**src/rtl/hamm_pkg.sv**
```systemverilog
// Shared definitions for the Hamming(7,4) serial link transmitter.
package hamm_pkg;

  // Codeword positions, transmitted in ascending order
  localparam int POS_P1 = 1;
  localparam int POS_P2 = 2;
  localparam int POS_D1 = 3;
  localparam int POS_P4 = 4;
  localparam int POS_D2 = 5;
  localparam int POS_D3 = 6;
  localparam int POS_D4 = 7;

  typedef logic [1:4] nib_t;
  typedef logic [1:7] cw_t;

  typedef enum logic [1:0] {
    ST_IDLE  = 2'd0,
    ST_SHIFT = 2'd1,
    ST_GAP   = 2'd2
  } state_t;

  // Place data bits and derive the three even-parity bits
  function automatic cw_t hamm_encode(input nib_t d);
    cw_t cw;
    cw         = '0;
    cw[POS_D1] = d[1];
    cw[POS_D2] = d[2];
    cw[POS_D3] = d[3];
    cw[POS_D4] = d[4];
    cw[POS_P1] = d[1] ^ d[2] ^ d[4];
    cw[POS_P2] = d[1] ^ d[3] ^ d[4];
    cw[POS_P4] = d[2] ^ d[3] ^ d[4];
    return cw;
  endfunction

endpackage

```
**src/rtl/hamm_arbiter_rr.sv**
```systemverilog
// Two-way round-robin arbiter; the last-served pointer register lives in the caller.
module hamm_arbiter_rr (
  input  logic [1:0] req,
  input  logic       accept,
  input  logic       ptr,
  output logic [1:0] win,
  output logic       ptr_nxt
);

  // On a tie serve the requester that was not served last
  always_comb begin
    win     = req;
    if (req == 2'b11) win = ptr ? 2'b01 : 2'b10;
    ptr_nxt = (accept && (win != 2'b00)) ? win[1] : ptr;
  end

endmodule

```
**src/rtl/hamming_link_tx.sv**
```systemverilog
// Transmit-side Hamming(7,4) link controller: arbitrate, encode, serialize.
module hamming_link_tx
  import hamm_pkg::*;
#(
  parameter int BIT_PERIOD = 4,
  parameter int GAP_CYCLES = 2
) (
  input  logic       clk,
  input  logic       rst,
  input  logic [1:0] req,
  input  logic [1:4] data0,
  input  logic [1:4] data1,
  input  logic       inj_en,
  input  logic [2:0] inj_pos,
  output logic [1:0] gnt,
  output logic       busy,
  output logic       data_line,
  output logic       strobe
);

  localparam logic [3:0] PER_LAST  = 4'(BIT_PERIOD - 1);
  localparam logic [3:0] GAP_LAST  = 4'(GAP_CYCLES - 1);
  localparam logic       STB_FIRST = (BIT_PERIOD == 1);

  state_t     state;
  logic [2:0] bit_cnt;
  logic [3:0] per_cnt;
  logic [2:7] sr;       // positions not yet placed on data_line
  logic       ptr;
  logic       ptr_nxt;
  logic [1:0] win;
  logic       accept;
  cw_t        flip;
  cw_t        tx_cw;

  assign accept = (state == ST_IDLE) && (req != 2'b00);

  hamm_arbiter_rr u_arb (
    .req    (req),
    .accept (accept),
    .ptr    (ptr),
    .win    (win),
    .ptr_nxt(ptr_nxt)
  );

  // Encode the winning nibble and apply the optional single-bit flip
  always_comb begin
    flip = '0;
    for (int i = 1; i <= 7; i++) flip[i] = inj_en && (inj_pos == 3'(i));
    tx_cw = hamm_encode(win[1] ? data1 : data0) ^ flip;
  end

  // Frame sequencer; strobe is raised one edge early so it lands in the last cycle of each bit
  always_ff @(posedge clk or posedge rst) begin
    if (rst) begin
      state     <= ST_IDLE;
      bit_cnt   <= '0;
      per_cnt   <= '0;
      sr        <= '0;
      ptr       <= 1'b1;
      gnt       <= '0;
      busy      <= 1'b0;
      data_line <= 1'b0;
      strobe    <= 1'b0;
    end else begin
      gnt <= 2'b00;
      ptr <= ptr_nxt;
      case (state)
        ST_IDLE: begin
          if (accept) begin
            state     <= ST_SHIFT;
            gnt       <= win;
            busy      <= 1'b1;
            bit_cnt   <= '0;
            per_cnt   <= '0;
            sr        <= tx_cw[2:7];
            data_line <= tx_cw[1];
            strobe    <= STB_FIRST;
          end
        end
        ST_SHIFT: begin
          if (per_cnt == PER_LAST) begin
            per_cnt <= '0;
            if (bit_cnt == 3'd6) begin
              data_line <= 1'b0;
              strobe    <= 1'b0;
              if (GAP_CYCLES == 0) begin
                state <= ST_IDLE;
                busy  <= 1'b0;
              end else begin
                state <= ST_GAP;
              end
            end else begin
              bit_cnt   <= bit_cnt + 3'd1;
              data_line <= sr[2];
              sr        <= {sr[3:7], 1'b0};
              strobe    <= STB_FIRST;
            end
          end else begin
            per_cnt <= per_cnt + 4'd1;
            strobe  <= ((per_cnt + 4'd1) == PER_LAST);
          end
        end
        ST_GAP: begin
          if (per_cnt == GAP_LAST) begin
            state   <= ST_IDLE;
            busy    <= 1'b0;
            per_cnt <= '0;
          end else begin
            per_cnt <= per_cnt + 4'd1;
          end
        end
        default: begin
          state     <= ST_IDLE;
          busy      <= 1'b0;
          data_line <= 1'b0;
          strobe    <= 1'b0;
        end
      endcase
    end
  end

endmodule
```
**config.mk**
```make
export PLATFORM = ihp-sg13g2
export DESIGN_NAME = hamming_link_tx
export DESIGN_NICKNAME = d
export VERILOG_FILES = /design/src/rtl/hamm_pkg.sv /design/src/rtl/hamm_arbiter_rr.sv /design/src/rtl/hamming_link_tx.sv
export SDC_FILE = /design/constraint.sdc
export NUM_CORES = 1
export LEC_CHECK = 0
export BUFFER_PORTS_ARGS = -buffer_cell sg13g2_buf_4
export CAP_MARGIN = 20
export CELL_PAD_IN_SITES_DETAIL_PLACEMENT = 0
export CELL_PAD_IN_SITES_GLOBAL_PLACEMENT = 2
export CORE_MARGIN = 30
export CORE_UTILIZATION = 34
export DETAILED_ROUTE_END_ITERATION = 8
export HOLD_SLACK_MARGIN = 0.02
export PLACE_DENSITY = 0.83
export SLEW_MARGIN = 20
export SYNTH_ARGS = -nofsm -noshare
export SYNTH_HDL_FRONTEND = slang
export SYNTH_HIERARCHICAL = 1
export SYNTH_SLANG_ARGS = --single-unit
export TNS_END_PERCENT = 5
```
**constraint.sdc**
```tcl
create_clock -name clk -period 1 [get_ports clk]
set_input_delay 0.1 -clock clk [delete_from_list [all_inputs] [get_ports clk]]
set_output_delay 0.1 -clock clk [all_outputs]
set_load 0.02 [all_outputs]
```
After elaboration in Yosys (flattened, before gate mapping)
Index checks and enable logic that the tools add are counted.
{"block": "word_totals", "ramBits": 0, "elab_cells": 91, "latchBits": 0, "regBits": 21, "output_inout_bits": 5, "input_bits": 16, "mem_count": 0, "romBits": 0}
{"block": "op_classes", "n_eq_ne": 19, "reduce_logical": 20, "order_cmp": 0, "div_mod_pow": 0, "n_bitwise": 9, "mul": 0, "addsub": 2, "n_shift": 0, "mux": 32}
{"cell": "2-to-1 mux 6 bit", "n": 3}
{"cell": "2-to-1 mux 2 bit", "n": 8}
{"cell": "2-to-1 mux 4 bit", "n": 4}
{"cell": "equality test 3 bit, second input constant", "n": 5}
{"cell": "one-hot mux 4 bit (3 select lines)", "n": 1}
{"cell": "one-hot mux 6 bit (2 select lines)", "n": 1}
{"cell": "logical AND 1 bit", "n": 9}
{"cell": "2-to-1 mux 3 bit", "n": 3}
{"cell": "one-hot mux 1 bit (3 select lines)", "n": 3}
{"cell": "equality test 4 x 2 -> 1 bit, second input constant", "n": 2}
{"cell": "inequality test 2 bit, second input constant", "n": 4}
{"cell": "AND reduction 4 bit", "n": 2}
{"cell": "2-to-1 mux 1 bit", "n": 7}
{"cell": "XOR 7 bit", "n": 1}
{"cell": "equality test 3 x 2 -> 1 bit, second input constant", "n": 2}
{"cell": "one-hot mux 2 bit (3 select lines)", "n": 1}
{"cell": "one-hot mux 3 bit (2 select lines)", "n": 1}
{"cell": "AND reduction 3 bit", "n": 2}
{"cell": "nonzero test 2 bit", "n": 3}
{"cell": "XOR 1 bit", "n": 6}
{"cell": "adder 4 x 1 -> 4 bit, second input constant", "n": 1}
{"cell": "equality test 2 bit, second input constant", "n": 2}
{"cell": "equality test 4 x 1 -> 1 bit, second input constant", "n": 1}
{"cell": "AND reduction 2 bit", "n": 2}
{"cell": "other kinds (7)", "n": 8}

Depth between registers and ports, before layout
{"block": "depth", "ltp_word": 8, "ltp_mapped": 9, "depth_no_buf": 7}

Modules after synthesis
The synthesis kept the hierarchy.
{"mod": "hamming_link_tx", "n_inst": 1, "cells_per_inst": 153, "seq_area_each_um2": 1028.8, "area_per_inst_um2": 2423.8}
{"mod": "hamm_arbiter_rr", "n_inst": 1, "cells_per_inst": 7, "seq_area_each_um2": 0.0, "area_per_inst_um2": 59.9}

Least setup slack after synthesis
Ideal clock, no wire load.
{"block": "synth_timing", "path_type": "flip-flop to flip-flop", "from": "register per_cnt[0] (netlist name)", "to": "register ptr", "slack_ps": -110, "required_ps": 886, "n_path_buf": 2, "setup_ps": 114, "path_stages_with_launch": 10, "period_less_slack_ps": 1110, "t_arrival_ps": 996, "cell_sequence": "dfrbpq_1 > and2_2 > buf_8 > nand3_1 > a21o_1 > buf_8 > nor2_2 > nand3_1 > nor2b_1 > inv_1"}
{"item": "to (signal assigned)", "line_no": "hamming_link_tx.sv:67", "source": "ptr <= ptr_nxt;"}
{"item": "to (decl)", "line_no": "hamming_link_tx.sv:29", "source": "logic ptr;"}

Worst setup path in the final report
{"block": "layout_timing", "from": "register ptr", "to": "register sr[4] in the netlist's numbering"}
{"block": "layout_between", "elab_chain_cells": 8}
{"item": "2-to-1 mux 2 bit (*) (2 in a row)", "line_no": "hamm_arbiter_rr.sv:13", "source": "if (req == 2'b11) win = ptr ? 2'b01 : 2'b10;"}
{"item": "via win[1]", "line_no": "hamming_link_tx.sv:31", "source": "logic [1:0] win;"}
{"item": "2-to-1 mux 4 bit (*)", "line_no": "hamming_link_tx.sv:50", "source": "tx_cw = hamm_encode(win[1] ? data1 : data0) ^ flip;"}
{"item": "XOR 1 bit", "line_no": "hamm_pkg.sv:32", "source": "cw[POS_P4] = d[2] ^ d[3] ^ d[4];"}
{"item": "XOR 1 bit (*)", "line_no": "hamm_pkg.sv:32"}
{"item": "XOR 7 bit (*)", "line_no": "hamming_link_tx.sv:50"}
{"item": "2-to-1 mux 6 bit (*)", "line_no": "hamming_link_tx.sv:70", "source": "if (accept) begin"}
{"item": "one-hot mux 6 bit (2 select lines) (*)", "line_no": "hamming_link_tx.sv:68", "source": "case (state)"}
{"item": "to (signal assigned)", "line_no": "hamming_link_tx.sv:76", "source": "sr <= tx_cw[2:7];"}
{"item": "to (signal assigned)", "line_no": "hamming_link_tx.sv:96", "source": "sr <= {sr[3:7], 1'b0};"}
{"item": "to (decl)", "line_no": "hamming_link_tx.sv:28", "source": "logic [2:7] sr;"}
The timed path passes the listed nets; every way through them passes the cells marked *. The select of a mux whose other input is x is not followed.
A chain may end at the register's enable or synchronous reset.

==> reports/summary.md <==
The core box area was 7065 µm². The first global-routing pass estimated 8172 µm of wire. The number of cells on the worst reg-to-reg path is 6. The share of Yosys cell area claimed by the top area cell type is 0.4142.

The checks that failed: setup timing. The number of nets produced by synthesis is 176. The flow ran to the end, but the final reports show violations. Library cell appearing most often on the critical path: sg13g2_xnor2_1. Summed over all instances, the cell type with the most area after synthesis is sg13g2_dfrbpq_1.

Clock skew on the completed layout was measured at 0.001296 ns. Once placement completed, the tool counted placed cells totaling 209. The run gives 0 as the tapcell count.

The logs give 4141 µm for the estimated wirelength of the detail-placed design and 259.1 nW for the total leakage power. Parity-gate share of the synthesized area counting xor and xnor cells: 0.08182. The total overflow reported by the global router is 0. The most common cell in the synthesized netlist is sg13g2_dfrbpq_1.

Overall via count from detail_route: 1301. The run gives 0 as the post-route antenna net violation count. The logs give 239 for the final-stage net count and 0.4142 for the register area share after synthesis. Clock latency on the worst-skew pair, taken at its later pin, is 0.19 ns. Clock-pin slew was measured on the worst setup and hold paths at 0.04 ns. The multiplexer area fraction after synthesis is 0.08255, and the data arrival time of the worst path is 1.12 ns. For the effective utilization at floorplan, the log shows 0.3516. The die covers 21160 µm². The Metal3 track demand over resource in global routing was 0.04962; the top-level port count was 21. IR analysis of the VDD net gives a maximum drop of 5335 µV. The run gives 0 as the number of failing hold endpoints at the final stage.

The die is 145.5 µm wide. The final setup slack of the worst path is -0.04038 ns. The endpoint identified for the worst register-to-register timing path is sr[4]$_DFFE_PP0P_. The global router's overall resource usage is 0.03342. The tools report the endpoint of the most critical setup path as sr[4]$_DFFE_PP0P_. The CTS sink count came out at 21. Adding up every negative setup slack in the final design gives -0.1686 ns. After detailed routing, the average wire length per cell comes to 23.06 µm. The signal on the critical path passes through inv_2, a21oi_2, mux2_2, xnor2_1, xnor2_1, a21o_1.

The finished layout holds 224 standard cells, fillers aside. In this run the critical register-to-register path is launched from ptr$_DFF_PP1_. Initial antenna violation count: 0. The global routing usage on Metal4 was 0.001896. The most used flip-flop cell after synthesis is sg13g2_dfrbpq_1. The post-detailed-routing wire length is 5165 µm. The run gives 8 as the count of final setup violators.

TritonCTS built the clock tree. Area growth from synthesis to layout: 27.39%. Largest stage delay on the critical path: 0.24 ns. The type of element launching the critical path was a register. The tools report the timing startpoint of the critical path as ptr$_DFF_PP1_.

Setup repair after global routing could not meet its margin everywhere. In this run the worst path has a maximum fanout of 6. The final critical path time including I/O delays and setup was 1.040 ns; the highest attainable clock frequency was 0.9612 GHz. The weighted congestion reported at the end of routability-driven placement was 0.5081; the power per standard cell area was 1070 nW/µm².

For the number of max-fanout violations in the final report, the log shows 0. The required time of the worst setup path was 1.08 ns; the number of vias per cell after detailed routing was 5.808. The completed layout was analyzed and its total power is 3.384 mW. The global routing stage identified its most utilized layer as Metal2.

Yosys attributes the largest share of cell area to sg13g2_dfrbpq_1 (41%), sg13g2_xnor2_1 (6.4%), sg13g2_mux2_1 (5.8%), sg13g2_a21oi_1 (4.7%), sg13g2_nor2_1 (4.1%). The fraction of Metal2 tracks used by global routing is 0.08656. The final core area utilization was 0.4479; the setup slack of the most critical reg-to-reg path was -0.04 ns.

The run gives 22 as the total number of placement rows. TritonCTS created 5 clock buffers. Synthesized-area fraction occupied by and/or/nand/nor cells: 0.2133. The tools report the total DRC errors in the routed layout as 0. The main combinational cell family by area after synthesis is simple AND/OR/NAND/NOR gates. The fraction of the mapped netlist area in compound gates was 0.1570. The max-cap check violation count was 0; the mean instance size in the synthesized netlist was 15.52 µm².

Synthesis produced a netlist whose cell count is 160. The Yosys step of the flow raised 4 warnings. The first detailed-routing pass took 4 iterations.

The run gives 2 as the CTS H-tree depth. The commonest cells after synthesis are sg13g2_dfrbpq_1 (21), sg13g2_nor2_1 (14), sg13g2_a21oi_1 (13). The run gives 0.9194 as the worst slew slack as a fraction of its limit. STA classifies the critical path endpoint as a register. In this run, the number of DRC markers left after iteration 0 of detailed routing was 73.

The critical path in this run is classified as reg2reg. The die height is 145.5 µm, and the via count of the first global-routing pass is 1304. The register bit count reported by yosys works out to 21.

The largest individual stage delay along the critical path comes from the cell sg13g2_mux2_2. The share of final-layout standard cells stronger than drive strength 1 is 0.2098. At the pin with the least slew margin, the transition time is 0.2022 ns.

The path class of the tightest hold or removal check is in2reg. 0 antenna diodes ended up in the layout. For the number of buffers added to fix hold violations after cts, the log shows 0.

Counting along the longest clock path gives a buffer depth of 2. The pin count of the biggest net entering global routing came out at 9. The cell at the root of the clock tree is sg13g2_buf_4. The final period utilization is 1.040, and the cell area after synthesis is 2484 µm². The worst hold path passes through 4 cells.

During placement, the flow inserted port buffers numbering 20. The number of different library cells used by synthesis comes to 28. The count of final max-slew check failures was 0.
==> registers in the layout, summed over array words and instances (netlist names) <==
name       cells
data_line      1
ptr            1
bit_cnt        3
per_cnt        4
busy           1
state          2
sr             6
gnt            2
strobe         1
==> through the flow <==
| stage | hold slack, ns | worst slack (ns) | area (µm²) |
|---|---|---|---|
| finish | 0.1696 | -0.04038 | 3164 |
| global route | 0.1670 | -0.1274 | 3164 |
| CTS | 0.1662 | -0.04618 | 3077 |
| detailed placement | 0.2872 | -0.08868 | 2968 |
| global placement | 0.2829 | -0.07196 | 2968 |
| floorplan | 0.2470 | -0.07142 | 2488 |
==> kinds of logic (layout without fill, tap and decap cells) <==
group,after synthesis,after routing
xor gates and xnor gates,14,14
and+or+nand+nor,61,61
muxes,11,11
AOI/OAI and AO/OA,38,38
DFF,21,21
buffers and inverters,15,79
==> power by group <==
group / internal (mW) / switching (mW)
registers: 1.53 / 0.0833
logic: 0.746 / 0.633
clock network: 0.193 / 0.197
==> final cells by class <==
cell class	instances	area [µm²]
fillers	442	3901
multi-input cells	124	1344
flip-flops and latches	21	1032
repair buffers	62	647.7
clock buffers	5	72.58
inverters	9	50.80
clock inverters	3	16.33
==> worst min path at each step <==
| stage | slack, ns | to | startpoint |
|---|---|---|---|
| 6_report | 0.17 | gnt[1]$_DFF_PP0_ | req[1] |
| 5_1_grt | 0.17 | gnt[1]$_DFF_PP0_ | req[1] |
| 4_1_cts | 0.17 | gnt[1]$_DFF_PP0_ | req[1] |
| 3_5_place_dp | 0.29 | strobe$_DFFE_PP0P_ | strobe$_DFFE_PP0P_ |
| 3_3_place_gp | 0.28 | strobe$_DFFE_PP0P_ | strobe$_DFFE_PP0P_ |
| 2_1_floorplan | 0.25 | gnt[0]$_DFF_PP0_ | req[0] |
==> timing repair <==
item,CTS,global route
pin swaps,11,4
setup endpoints to repair,10,16
resized for setup,7,5
setup buffers,1,7
hold endpoints to repair,0,0
==> cells in the final DEF, fill, tap and decap left out, types with 2 or more instances in the layout <==
| master | n |
|---|---|
| sg13g2_buf_1 | 35 |
| sg13g2_buf_4 | 27 |
| sg13g2_dfrbpq_1 | 19 |
| sg13g2_nor2_1 | 14 |
| sg13g2_a21oi_1 | 12 |
| sg13g2_inv_1 | 11 |
| sg13g2_o21ai_1 | 11 |
| sg13g2_xnor2_1 | 11 |
| sg13g2_nand2_1 | 10 |
| sg13g2_nand2b_1 | 7 |
| sg13g2_and2_1 | 7 |
| sg13g2_mux2_1 | 7 |
| sg13g2_a21o_1 | 6 |
| sg13g2_nand3_1 | 5 |
| sg13g2_a22oi_1 | 5 |
| sg13g2_nor3_1 | 4 |
| sg13g2_mux2_2 | 4 |
| sg13g2_nor2b_1 | 3 |
| sg13g2_or2_1 | 3 |
| sg13g2_xor2_1 | 3 |
| sg13g2_buf_2 | 3 |
| sg13g2_nor2_2 | 2 |
| sg13g2_nor3_2 | 2 |
| sg13g2_a221oi_1 | 2 |
| sg13g2_dfrbpq_2 | 2 |
| sg13g2_buf_8 | 2 |
==> worst max-delay path, delay by kind of cell (launching register included) <==
kind / cells / cell delay, ns
xor gates and xnor gates: 2 / 0.21
muxes: 1 / 0.24
AOI/OAI and AO/OA: 2 / 0.26
DFF: 1 / 0.18
buffers and inverters: 1 / 0.04
==> per-layer routing <==
metal	vias to the layer above	routed length (µm)
Metal5	-	0
Metal4	0	220
Metal3	46	2027
Metal2	563	2917
Metal1	692	-
Note: power is estimated with default switching activity, not from simulation.
